### config.mk
export PLATFORM = asap7
export DESIGN_NAME = uart_rx_fsm
export DESIGN_NICKNAME = d
export VERILOG_FILES = /design/src/rtl/uart_rx_pkg.sv /design/src/rtl/uart_rx_edge_bit_cnt.sv /design/src/rtl/uart_rx_fsm.sv
export SDC_FILE = /design/constraint.sdc
export NUM_CORES = 1
export LEC_CHECK = 0
export BUFFER_PORTS_ARGS = -buffer_cell BUFx2_ASAP7_75t_R
export CAP_MARGIN = 20
export CORE_MARGIN = 3
export CORE_UTILIZATION = 40
export CORNER = BC
export DETAILED_ROUTE_END_ITERATION = 10
export PLACE_DENSITY = 0.71
export SLEW_MARGIN = 20
export SYNTH_ARGS = -nofsm -noshare
export SYNTH_HDL_FRONTEND = slang
export SYNTH_SLANG_ARGS = --single-unit
### constraint.sdc
# times in ps, capacitances in fF
create_clock -name clk_RX -period 245 [get_ports clk_RX]
set_input_delay 12.25 -clock clk_RX [delete_from_list [all_inputs] [get_ports clk_RX]]
set_output_delay 12.25 -clock clk_RX [all_outputs]
set_load 2 [all_outputs]
### src/rtl/uart_rx_pkg.sv
// Shared constants for the UART receiver: FSM state encoding, legal oversampling
// ratios and the strobe-point helper used by the frame controller.
package uart_rx_pkg;

   localparam logic [2:0] ST_IDLE    = 3'd0;
   localparam logic [2:0] ST_START   = 3'd1;
   localparam logic [2:0] ST_DATA    = 3'd2;
   localparam logic [2:0] ST_PARITY  = 3'd3;
   localparam logic [2:0] ST_STOP    = 3'd4;
   localparam logic [2:0] ST_ERR_CHK = 3'd5;

   typedef enum logic [2:0] {
      IDLE    = ST_IDLE,
      START   = ST_START,
      DATA    = ST_DATA,
      PARITY  = ST_PARITY,
      STOP    = ST_STOP,
      ERR_CHK = ST_ERR_CHK
   } rx_state_e;

   localparam int PRESCALE_8  = 8;
   localparam int PRESCALE_16 = 16;
   localparam int PRESCALE_32 = 32;

   // Edge at which the sampler's 3-sample vote (P/2-1..P/2+1) has settled.
   function automatic int strobe_pt(input int p);
      return p / 2 + 2;
   endfunction

endpackage

### src/rtl/uart_rx_edge_bit_cnt.sv
// Oversample (edge) and bit counters for the UART receiver; both clear
// whenever the controller is not walking a frame.
module uart_rx_edge_bit_cnt #(
   parameter int PRESCALE_W = 6,
   parameter int BIT_W      = 4
) (
   input  logic                  clk_RX,
   input  logic                  rst,
   input  logic                  enable_i,
   input  logic [PRESCALE_W-1:0] prescale_i,
   input  logic                  bit_inc_en_i,
   output logic [PRESCALE_W-1:0] edge_cnt_o,
   output logic [BIT_W-1:0]      bit_cnt_o,
   output logic                  edge_last_o
);

   logic [PRESCALE_W-1:0] edge_cnt_q, edge_cnt_d;
   logic [BIT_W-1:0]      bit_cnt_q, bit_cnt_d;
   logic                  edge_last;

   assign edge_last = (edge_cnt_q == prescale_i - PRESCALE_W'(1));

   always_comb begin
      edge_cnt_d = edge_cnt_q;
      bit_cnt_d  = bit_cnt_q;
      if (!enable_i) begin
         edge_cnt_d = '0;
         bit_cnt_d  = '0;
      end else begin
         edge_cnt_d = edge_last ? '0 : edge_cnt_q + PRESCALE_W'(1);
         if (bit_inc_en_i && edge_last)
            bit_cnt_d = bit_cnt_q + BIT_W'(1);
      end
   end

   always_ff @(posedge clk_RX or negedge rst) begin
      if (!rst) begin
         edge_cnt_q <= '0;
         bit_cnt_q  <= '0;
      end else begin
         edge_cnt_q <= edge_cnt_d;
         bit_cnt_q  <= bit_cnt_d;
      end
   end

   assign edge_cnt_o  = edge_cnt_q;
   assign bit_cnt_o   = bit_cnt_q;
   assign edge_last_o = edge_last;

endmodule

### src/rtl/uart_rx_fsm.sv
// UART receive frame controller: detects the start edge, walks start/data/parity/stop
// bits and issues one-cycle checker strobes plus the frame-accepted pulse.
module uart_rx_fsm
   import uart_rx_pkg::*;
#(
   parameter int DATA_WIDTH = 8,
   parameter int PRESCALE_W = 6
) (
   input  logic                  clk_RX,
   input  logic                  rst,
   input  logic                  RX_IN,
   input  logic [PRESCALE_W-1:0] Prescale,
   input  logic                  PAR_EN,
   input  logic                  Strt_glitch,
   input  logic                  Par_err,
   input  logic                  Stp_err,
   output logic [PRESCALE_W-1:0] edge_cnt,
   output logic                  dat_samp_en,
   output logic                  strt_chk_en,
   output logic                  deser_en,
   output logic                  par_chk_en,
   output logic                  stp_chk_en,
   output logic                  data_valid,
   output logic                  busy
);

   localparam int BIT_W = $clog2(DATA_WIDTH + 1);

   rx_state_e             state_q, state_d;
   logic                  cnt_en, bit_inc_en, edge_last, strb_hit;
   logic [BIT_W-1:0]      bit_cnt;
   logic [PRESCALE_W-1:0] strb_pt;

   assign cnt_en     = (state_q == START) || (state_q == DATA) ||
                       (state_q == PARITY) || (state_q == STOP);
   assign bit_inc_en = (state_q == DATA);
   assign strb_pt    = PRESCALE_W'(strobe_pt(int'(Prescale)));
   assign strb_hit   = (edge_cnt == strb_pt);

   uart_rx_edge_bit_cnt #(
      .PRESCALE_W (PRESCALE_W),
      .BIT_W      (BIT_W)
   ) u_cnt (
      .clk_RX       (clk_RX),
      .rst          (rst),
      .enable_i     (cnt_en),
      .prescale_i   (Prescale),
      .bit_inc_en_i (bit_inc_en),
      .edge_cnt_o   (edge_cnt),
      .bit_cnt_o    (bit_cnt),
      .edge_last_o  (edge_last)
   );

   always_ff @(posedge clk_RX or negedge rst) begin
      if (!rst) state_q <= IDLE;
      else      state_q <= state_d;
   end

   // Checker results are only trusted at the last edge of each bit.
   always_comb begin
      state_d = state_q;
      case (state_q)
         IDLE:    if (!RX_IN) state_d = START;
         START:   if (edge_last) state_d = Strt_glitch ? IDLE : DATA;
         DATA:    if (edge_last && bit_cnt == BIT_W'(DATA_WIDTH - 1))
                     state_d = PAR_EN ? PARITY : STOP;
         PARITY:  if (edge_last) state_d = STOP;
         STOP:    if (edge_last) state_d = ERR_CHK;
         ERR_CHK: state_d = IDLE;
         default: state_d = IDLE;
      endcase
   end

   always_comb begin
      busy        = 1'b0;
      dat_samp_en = 1'b0;
      strt_chk_en = 1'b0;
      deser_en    = 1'b0;
      par_chk_en  = 1'b0;
      stp_chk_en  = 1'b0;
      data_valid  = 1'b0;
      if (state_q != IDLE) begin
         busy        = 1'b1;
         dat_samp_en = 1'b1;
      end
      case (state_q)
         START:   strt_chk_en = strb_hit;
         DATA:    deser_en    = strb_hit;
         PARITY:  par_chk_en  = strb_hit;
         STOP:    stp_chk_en  = strb_hit;
         ERR_CHK: data_valid  = !Stp_err && !(PAR_EN && Par_err);
         default: ;
      endcase
   end

endmodule

==> impl_summary.log, run 1 <==
[metrics] run status: finished clean
[metrics] Power Density: around 21000 nW/um2
[metrics] setup TNS: 0 ps
[metrics] synth top area cells: DFFASRHQNx1 30%, OR3x1 5.8%, XNOR2x2 5.8%, AND2x2 5.3%, AND3x1 5.3%
[metrics] clk sinks: 13
[metrics] number of input and output port buffers inserted: 25
[metrics] mean area per synthesized cell: 0.125 um2
[metrics] slew at the pin with the worst max-slew slack: slightly above 50 ps
[metrics] capturing instance or port of the critical path: strt_chk_en
[metrics] post-detailed-placement half-perimeter wirelength: roughly 300 um
[metrics] DRC violation count after routing: 0
[metrics] Max Freq: between 4 and 5 GHz
[metrics] arrival time of data at the critical path endpoint: 216 ps
[metrics] buffers plus inverters on the worst setup path: 1
[metrics] count of unique library cells instantiated by Yosys: 29
[metrics] gate family responsible for the most delay along the worst path: simple AND/OR/NAND/NOR gates
[metrics] Core Region: approximately 38 um2
[metrics] RSZ-0062 raised after global routing: false
[metrics] synthesized-area fraction occupied by and/or/nand/nor cells: between 30% and 40%
[metrics] ratio of routed vias to standard cells: a little over 6
[metrics] endpoint of the worst-slack reg-to-reg timing path: state_q[2]
[metrics] wire length per cell after detailed routing: roughly 1.7 um
[metrics] die outline height: approximately 12 um
[metrics] overall die area: 155 um2
[metrics] clk_skew: around 2.0 ps
[metrics] max-cap viol count: 0
[metrics] library cell with the highest instance count after synthesis: INVx1
[metrics] standby leakage power: approximately 0.012 uW
[metrics] fin worst setup slack: ~17 ps
[metrics] insertion delay of the later-clocked pin in the worst-skew pair: around 31 ps
[metrics] cell at the root of the clock tree: BUFx2
[metrics] crit-path cells: XOR2x2, NOR2x1, OR5x1, AOI21x1, AND4x1, BUFx2
[metrics] adder-cell share of the synthesized area: 0%
[metrics] depth of the critical timing path with buffers and inverters included: 6
[metrics] number of global-route vias before repair: around 1.3k
[metrics] hold violation total from the final report: 0
[metrics] slowest stage delay, CP: 53 ps
[metrics] M4 wire length: 49 um
[metrics] layout overhead on the synthesized area: 23.0%
[metrics] total clock buffers created by CTS: 3
[metrics] effective utilization at floorplan: 44.0%
[metrics] worst flop-to-flop path startpoint: u_cnt.edge_cnt_o[0]
[metrics] kind of end point of the critical path: primary output
[metrics] largest net degree at the start of global routing: 14
[metrics] Worst Path Required: around 230 ps
[metrics] Detailed Routing Iterations Pass 1: 2
[metrics] placer congestion estimate: between 0.4 and 0.5
[metrics] final global-route overflow total: 0
[metrics] worst slack after detailed placement: between 20 and 30 ps
[metrics] wire length on M2: ~120 um
[metrics] share of the synthesized area in compound gates (AO/OA/AOI/OAI): ~15%
[metrics] fin crit share: between 90% and 100%
[metrics] critical path launch point type: flip-flop
[metrics] number of design-rule violations left by the first detailed-router iteration: between 80 and 90
[metrics] register-to-register setup slack: roughly 25 ps
[metrics] Critical Path Fanout Max: 4
[metrics] class of the most critical hold timing path: primary input to async pin
[metrics] Row Count: 22
[metrics] proportion of synthesized chip area in sequential cells: about 30%
[metrics] total number of vias: approximately 1.3k
[metrics] relative slew slack: around 84%
[metrics] gr usage total: under 10%
[metrics] Top FF cell, synth: DFFASRHQNx1
[metrics] TritonCTS clock tree: done
[metrics] buffers from clock root to sink, at most: 2
[metrics] critical-path cell with the highest stage delay: DFFASRHQNx1
[metrics] worst r2r path cells: 6
[metrics] yosys warns: 1
[metrics] cell count after placement: 210
[metrics] share of layout cells above drive strength 1: roughly 40%
[metrics] xor/xnor share of the synthesized area: 11.7%
[metrics] main combinational cell family by area after synthesis: simple AND/OR/NAND/NOR gates
[metrics] cell area after placement: between 15 and 20 um2
[metrics] Critical Setup Path Class: flip-flop to primary output
[metrics] non-filler instance count after layout: between 200 and 250
[metrics] Post-Synthesis Cell Area: 16.6 um2
[metrics] remaining antenna violation count: 0
[metrics] cell area after layout: roughly 20 um2
[metrics] setup violators final: 0
[metrics] Final Slew Violations: 0
[metrics] final critical delay including setup and external delays: about 230 ps
[metrics] number of diodes: 0
[metrics] library cell occupying the most area in the post-synthesis netlist: DFFASRHQNx1
[metrics] number of nets in the layout: 188
[metrics] cell count after synthesis: around 130
[metrics] top-level I/O count: 26
[metrics] width of the die: ~12 um
[metrics] final wirelength: between 300 and 400 um
[metrics] Util after Layout: a little over half
[metrics] proportion of register bits with asynchronous set or reset after synthesis: 100%
[metrics] post-CTS clock slew at the launch and capture registers of the worst setup and hold paths: around 19 ps
[metrics] H-tree levels: 1
[metrics] Max IR drop VDD: around 0.006 V
[metrics] total M3 wirelength after detailed routing: roughly 180 um
[metrics] first-pass GRT wire length: 607 um
[metrics] Synth top cells by count: 15 x INVx1, 13 x DFFASRHQNx1, 11 x OR3x1, 10 x AND2x2, 10 x AND3x1
[metrics] post-synth top area share: between 20% and 30%
[metrics] crit path launch: u_cnt.edge_cnt_o[4]
[metrics] synthesis-stage register bit count: 13
what timing repair did:
action | in CTS | in global routing
hold buffers | 2 | 0
endpoints found under the setup margin | 3 | 0
endpoints found under the hold margin | 13 | 0
setup buffers | 2 | 0
resized for setup | 0 | 0
layout by cell type, fill, tap and decap left out:
cell,instances
XOR2x2,5
OA211x2,5
OR2x2,1
NOR3x1,1
INVx1,15
OR4x2,1
AND2x2,10
AO21x2,2
OR3x1,11
OAI21x1,2
BUFx2,31
BUFx3,5
AND4x1,4
AO21x1,2
NAND2x1,8
AND5x1,2
AOI221x1,1
OA21x2,3
OR3x2,2
TIEHIx1,13
OR4x1,4
OR5x1,2
AOI21x1,7
AND3x1,10
NOR2x1,7
XNOR2x2,6
DFFASRHQNx1,13
XNOR2x1,1
sequential cells by signal (all words and copies together) (netlist names):
register and count:
u_cnt.bit_cnt_o 4, u_cnt.edge_cnt_o 6, state_q 3
through the flow:
| step | power, uW | hold WS (ps) |
|---|---|---|
| after floorplan | 345 | -4.65 |
| after global routing | 453 | 5.06 |
| after global placement | 382 | 16.8 |
| after detailed placement | 385 | 16.9 |
| after CTS | 435 | 6.02 |
| final | 434 | 4.58 |
report_power, final:
group          leakage, uW  internal (uW)  switching [uW]
logic               0.0104            133             129
registers          0.00140           90.2            33.6
clock network     0.000174           21.7            27.4
cell families (layout without fill, tap and decap cells):
kind of cell	count (synthesis)	count (layout)
other cells	1	13
buf+inv	22	51
flops	13	13
simple gates	63	63
compound gates	22	22
xor+xnor	12	12
final cells by class:
type | instances | area [um2]
clock buffers | 4 | 0.292
fillers | 213 | 17.4
inverters | 15 | 0.656
multi-input cells | 97 | 10.3
flip-flops and latches | 13 | 4.93
well taps | 44 | 1.28
tie cells | 13 | 0.569
repair buffers | 32 | 2.41
worst min path at each step:
stage / start / endpoint / slack (ps) / depth (start not counted)
after floorplan: rst / state_q[0] / -5 / 0
after global placement: rst / u_cnt.bit_cnt_o[3] / 17 / 1
after detailed placement: rst / u_cnt.bit_cnt_o[3] / 17 / 1
after CTS: rst / u_cnt.bit_cnt_o[3] / 6 / 3
after global routing: rst / u_cnt.bit_cnt_o[1] / 5 / 3
final: rst / u_cnt.bit_cnt_o[3] / 5 / 3
worst reg2reg max path: cells and delay by family, from the launching register on:
kind               cells  stage delay (ps)
AOI/OAI and AO/OA      2               39
and+or+nand+nor        4              107
DFF                    1               63
layer usage:
layer,track usage (%),part of all wire (%),vias up
M1,-,-,527
M5,1.22,7.2,0
M3,6.16,48,78
M4,2.04,13,21
M7,0,0,-
M6,0,0,0
M2,5.39,32,709
(Power assumes the default switching activity.)
==> run 2, diff against run 1 <==
- GPL_TIMING_DRIVEN: not set -> 0
==> impl_summary.log, run 2 (synthesis results as in run 1) <==
[metrics] cell at the root of the clock tree: BUFx2
[metrics] endpoint of the worst-slack reg-to-reg timing path: state_q[2]
[metrics] share of layout cells above drive strength 1: 41.1% (+0.34 points)
[metrics] H-tree levels: 1 (unchanged)
[metrics] Critical Path Fanout Max: 9 (+5)
[metrics] insertion delay of the later-clocked pin in the worst-skew pair: 31 ps (about the same)
[metrics] max-cap viol count: 0 (unchanged)
[metrics] RSZ-0062 raised after global routing: false
[metrics] hold violation total from the final report: 0 (unchanged)
[metrics] effective utilization at floorplan: 44.0% (unchanged)
[metrics] kind of end point of the critical path: primary output
[metrics] number of fill cells: 216 (+1.4%)
[metrics] critical path launch point type: flip-flop
[metrics] post-detailed-placement half-perimeter wirelength: 308 um (-0.29%)
[metrics] DRC violation count after routing: 0 (unchanged)
[metrics] register-to-register setup slack: 21 ps (-4 ps)
[metrics] clk_skew: 1.97 ps (-0.0362 ps)
[metrics] final critical delay including setup and external delays: 229 ps (+1.59 ps)
[metrics] Critical Setup Path Class: flip-flop to primary output
[metrics] top-level I/O count: 26 (unchanged)
[metrics] setup TNS: 0 ps (unchanged)
[metrics] number of global-route vias before repair: 1327 (+1.7%)
[metrics] placer congestion estimate: 0.498 (+0.73%)
[metrics] total clock buffers created by CTS: 3 (unchanged)
[metrics] clk sinks: 13 (unchanged)
[metrics] die outline height: 12.4 um (unchanged)
[metrics] cell area after placement: 20.2 um2 (+1.7%)
[metrics] buffers from clock root to sink, at most: 2 (unchanged)
[metrics] Final Slew Violations: 0 (unchanged)
[metrics] post-CTS clock slew at the launch and capture registers of the worst setup and hold paths: 18 ps (about the same)
[metrics] Core Region: 37.8 um2 (unchanged)
[metrics] number of input and output port buffers inserted: 24 (-4.0%)
[metrics] worst r2r path cells: 6 (unchanged)
[metrics] Worst Path Required: 233 ps (about the same)
[metrics] cell area after layout: 20.6 um2 (+0.78%)
[metrics] Detailed Routing Iterations Pass 1: 2 (unchanged)
[metrics] run status: finished clean
[metrics] TritonCTS clock tree: done
[metrics] standby leakage power: 0.0121 uW (+0.86%)
[metrics] overall die area: 155 um2 (unchanged)
[metrics] total number of vias: 1359 (+1.8%)
[metrics] number of design-rule violations left by the first detailed-router iteration: 42 (-51%)
[metrics] first-pass GRT wire length: 579 um (-4.6%)
[metrics] Row Count: 22 (unchanged)
[metrics] slew at the pin with the worst max-slew slack: 49.2 ps (-2.44 ps)
[metrics] fin crit share: 93.6% (+0.65 points)
[metrics] setup violators final: 0 (unchanged)
[metrics] worst flop-to-flop path startpoint: u_cnt.edge_cnt_o[3]
[metrics] gr usage total: 2.90% (-0.14 points)
[metrics] final wirelength: 367 um (-2.4%)
[metrics] flip-flop count of the largest register after layout: 6 (unchanged)
[metrics] final global-route overflow total: 0 (unchanged)
[metrics] layout overhead on the synthesized area: 24.0%
[metrics] width of the die: 12.4 um (unchanged)
[metrics] ratio of routed vias to standard cells: 6.21 (+1.3%)
[metrics] remaining antenna violation count: 0 (unchanged)
[metrics] number of nets in the layout: 189 (+0.53%)
[metrics] number of diodes: 0 (unchanged)
[metrics] Power Density: 21200 nW/um2 (about the same)
[metrics] Max IR drop VDD: 0.00613 V (+3.9%)
[metrics] most common cell after layout, fill and taps aside: BUFx2
[metrics] wire length per cell after detailed routing: 1.68 um (-2.8%)
[metrics] arrival time of data at the critical path endpoint: 217 ps (+2 ps)
[metrics] Max Freq: 4.36 GHz (-0.69%)
[metrics] largest net degree at the start of global routing: 14 (unchanged)
[metrics] relative slew slack: 84.6% (+0.76 points)
[metrics] class of the most critical hold timing path: primary input to async pin
[metrics] most used cells in the layout excluding fill and tap cells: 34 x BUFx2, 15 x INVx1, 13 x DFFASRHQNx1, 13 x TIEHIx1, 11 x OR3x1
run 2: cell types whose count changed in the layout (fill, tap and decap cells not counted), sizes merged:
cell / delta
BUF: +1
run 2: worst max path at each step:
stage | to | start | slack [ps] | cells after the start
finish | par_chk_en | u_cnt.edge_cnt_o[4] | 16 | 7
global route | strt_chk_en | u_cnt.edge_cnt_o[4] | 8 | 7
detailed placement | state_q[2] | u_cnt.edge_cnt_o[3] | 27 | 6
global placement | state_q[2] | u_cnt.edge_cnt_o[3] | 28 | 6
CTS | par_chk_en | u_cnt.edge_cnt_o[4] | 15 | 7
floorplan | state_q[2] | u_cnt.edge_cnt_o[3] | 36 | 6
run 2: per-stage QoR:
stage	cells	hold WS (ps)	total power, uW	utilization, %	setup slack, ps
CTS	219	6.61	440	54.5	14.6
floorplan	145	-4.65	345	-	35.7
finish	219	5.01	438	54.5	15.6
global route	219	5.99	455	54.5	8.18
global placement	213	16.6	388	53.4	27.8
detailed placement	213	16.8	391	53.4	26.7
run 2: routing by layer:
metal / GRT usage, % / up-vias / wire, um
M6: 0 / 0 / 0
M1: - / 529 / -
M4: 2.01 / 19 / 41
M5: 1.41 / 0 / 27
M2: 5.11 / 742 / 123
M3: 5.69 / 69 / 173
M7: 0 / - / 0
run 2: final cells by class:
cell class	count	area, um2	share of cell area, %
plain buffers	7	0.671	3.25
clock buffers	4	0.292	1.41
inverters	15	0.656	3.18
multi-input cells	97	10.3	50.1
flip-flops and latches	13	4.93	23.9
well taps	44	1.28	6.22
tie cells	13	0.569	2.76
repair buffers	26	1.90	9.19
run 2: critical path, cell delays in order (launching register included):
cell and delay [ps]:
DFFASRHQNx1 44, BUFx6f 19, XOR2x2 26, NOR2x1 6, OR5x1 33, AOI21x1 17
AND4x1 24, BUFx2 16
run 2: report_power, final:
| part | internal (uW) | leakage (uW) | total [uW] | switching (uW) |
|---|---|---|---|---|
| logic | 137 | 0.0105 | 280 | 143 |
| registers | 90.2 | 0.00140 | 109 | 18.9 |
| clock network | 21.7 | 0.000174 | 49.0 | 27.2 |
run 2: repair_timing:
action | in CTS | in global routing
hold buffers | 2 | 0
gates resized for setup | 0 | 0
endpoints found under the hold margin | 13 | 0
setup buffers | 0 | 0
==> run 3, diff against run 2 <==
- BUFFER_PORTS_ARGS: -buffer_cell BUFx2_ASAP7_75t_R -> not set
- DONT_BUFFER_PORTS: not set -> 1
- PLACE_DENSITY: 0.71 -> 0.66
==> impl_summary.log, run 3 (synthesis results as in run 1) <==
[metrics] Core Region: 37.8 um2 (unchanged)
[metrics] number of nets in the layout: 167 (-12%)
[metrics] DRC violation count after routing: 0 (unchanged)
[metrics] total clock buffers created by CTS: 3 (unchanged)
[metrics] Max Freq: 4.55 GHz (+4.4%)
[metrics] relative slew slack: 85.9% (+1.3 points)
[metrics] placer congestion estimate: 0.496 (-0.40%)
[metrics] Final Slew Violations: 0 (unchanged)
[metrics] wire length on M2: 111 um (-9.8%)
[metrics] register-to-register setup slack: 25 ps (+4 ps)
[metrics] H-tree levels: 1 (unchanged)
[metrics] layout overhead on the synthesized area: 14.4%
[metrics] Critical Path Fanout Max: 9 (unchanged)
[metrics] run status: finished clean
[metrics] worst flop-to-flop path startpoint: u_cnt.edge_cnt_o[3]
[metrics] Row Count: 22 (unchanged)
[metrics] portion of total power attributed to the clock network: 11.8% (+0.6 points)
[metrics] worst r2r path cells: 6 (unchanged)
[metrics] cell at the root of the clock tree: BUFx2
[metrics] RSZ-0062 raised after global routing: false
[metrics] post-detailed-placement half-perimeter wirelength: 298 um (-3.2%)
[metrics] setup TNS: 0 ps (unchanged)
[metrics] insertion delay of the later-clocked pin in the worst-skew pair: 31 ps (about the same)
[metrics] switching component of the power: 180 uW (-4.7%)
[metrics] Critical Setup Path Class: flip-flop to primary output
[metrics] slew at the pin with the worst max-slew slack: 45.1 ps (-4.07 ps)
[metrics] final wirelength: 360 um (-1.9%)
[metrics] arrival time of data at the critical path endpoint: 207 ps (-10 ps)
[metrics] Max IR drop VDD: 0.00530 V (-14%)
[metrics] post-CTS clock slew at the launch and capture registers of the worst setup and hold paths: 19 ps (about the same)
[metrics] Sw Ratio: 43.3% (+0.16 points)
[metrics] most used cells in the layout excluding fill and tap cells: 15 x INVx1, 13 x DFFASRHQNx1, 13 x TIEHIx1
[metrics] setup violators final: 0 (unchanged)
[metrics] effective utilization at floorplan: 44.0% (unchanged)
[metrics] ratio of routed vias to standard cells: 6.22 (+0.29%)
[metrics] total M3 wirelength after detailed routing: 172 um (-0.58%)
[metrics] overall die area: 155 um2 (unchanged)
[metrics] TritonCTS clock tree: done
[metrics] number of design-rule violations left by the first detailed-router iteration: 51 (+21%)
[metrics] wire length per cell after detailed routing: 1.83 um (+9.0%)
[metrics] flip-flop count of the largest register after layout: 6 (unchanged)
[metrics] Power Density: 21800 nW/um2 (+3.0%)
[metrics] Worst Path Required: 233 ps (about the same)
[metrics] fraction of power consumed by sequential logic: 26.2% (+1.3 points)
[metrics] Detailed Routing Iterations Pass 1: 3 (+1)
[metrics] number of input and output port buffers inserted: 0 (-100%)
[metrics] final critical delay including setup and external delays: 220 ps (-9.73 ps)
[metrics] clk sinks: 13 (unchanged)
[metrics] final global-route overflow total: 0 (unchanged)
[metrics] area occupied by multi-input gates: 10.3 um2 (unchanged)
[metrics] standby leakage power: 0.0108 uW (-10%)
[metrics] hold violation total from the final report: 0 (unchanged)
[metrics] endpoint of the worst-slack reg-to-reg timing path: state_q[2]
[metrics] fin crit share: 89.7% (-4.0 points)
[metrics] uppermost layer routed: M5
[metrics] most common cell after layout, fill and taps aside: INVx1
[metrics] kind of end point of the critical path: primary output
[metrics] share of layout cells above drive strength 1: 32.7% (-8.5 points)
[metrics] die outline height: 12.4 um (unchanged)
[metrics] number of global-route vias before repair: 1168 (-12%)
[metrics] top-level I/O count: 26 (unchanged)
[metrics] clk_skew: 2.34 ps (+0.369 ps)
[metrics] class of the most critical hold timing path: primary input to async pin
[metrics] logic gate share of total power: 62.0% (-1.9 points)
[metrics] sequential standard cell area: 4.93 um2 (unchanged)
[metrics] critical path launch point type: flip-flop
[metrics] total number of vias: 1226 (-9.8%)
[metrics] number of fill cells: 239 (+11%)
[metrics] width of the die: 12.4 um (unchanged)
[metrics] worst-case hold slack: 6.18 ps (+1.18 ps)
[metrics] first-pass GRT wire length: 549 um (-5.2%)
[metrics] M4 wire length: 41 um (unchanged)
[metrics] cells resized by post-CTS repair: 0 (unchanged)
[metrics] buffers from clock root to sink, at most: 2 (unchanged)
[metrics] number of diodes: 0 (unchanged)
[metrics] max-cap viol count: 0 (unchanged)
[metrics] cell internal pwr: 236 uW (-5.3%)
[metrics] remaining antenna violation count: 0 (unchanged)
[metrics] gr usage total: 2.83% (-0.068 points)
[metrics] largest net degree at the start of global routing: 14 (unchanged)
-- run 3: cell count changes in the layout (fill, tap and decap cells not counted) --
cell   before  now
BUFx2      34   12
-- run 3: how the worst max path moves through the flow --
stage	from	end	cells past startpoint	slack [ps]
finish	u_cnt.edge_cnt_o[4]	par_chk_en	6	25
global route	u_cnt.edge_cnt_o[4]	par_chk_en	6	18
CTS	u_cnt.edge_cnt_o[4]	par_chk_en	6	24
detailed placement	u_cnt.edge_cnt_o[3]	state_q[2]	6	28
global placement	u_cnt.edge_cnt_o[3]	state_q[2]	6	28
floorplan	u_cnt.edge_cnt_o[3]	state_q[2]	6	36
-- run 3: layer usage --
metal  GRT usage, %  up-vias
M5             1.33        0
M7                0        -
M4             1.88       22
M2             4.91      657
M6                0        0
M1                -      484
M3             5.73       63
-- run 3: critical path, stage by stage, from the launching register on --
cell and delay [ps]:
DFFASRHQNx1 44, BUFx6f 19, XOR2x2 26, NOR2x1 6
OR5x1 33, AOI21x1 17, AND4x1 30
-- run 3: stage by stage --
step           util [%]  std cells  power, uW  worst slack (ps)  instance area, um2
6_report           50.3        197        416              25.3                19.0
5_1_grt            50.3        197        436              17.9                19.0
4_1_cts            50.1        196        419              23.8                19.0
3_5_place_dp       48.7        189        367              27.7                18.4
3_3_place_gp       48.7        189        365              28.1                18.4
2_1_floorplan         -        145        345              35.7                17.2
-- run 3: cell type report --
| cell class | instances | area share [%] |
|---|---|---|
| Sequential cell | 13 | 25.9 |
| Tap cell | 44 | 6.74 |
| Inverter | 15 | 3.45 |
| Clock buffer | 4 | 1.53 |
| Multi-Input combinational cell | 97 | 54.3 |
| Tie cell | 13 | 2.99 |
| Buffer | 7 | 3.52 |
| Timing Repair Buffer | 4 | 1.53 |
-- run 3: power groups by stage --
stage / sequential (uW) / combinational (uW) / clock, uW
floorplan: 108 / 236 / 0
global placement: 111 / 255 / 0
detailed placement: 111 / 256 / 0
CTS: 109 / 260 / 50.3
global route: 111 / 271 / 54.5
finish: 109 / 258 / 49.1
-- run 3: what timing repair did --
item / in CTS / in global routing
endpoints found under the hold margin: 13 / 1
hold buffers: 3 / 1
setup buffers: 0 / 0
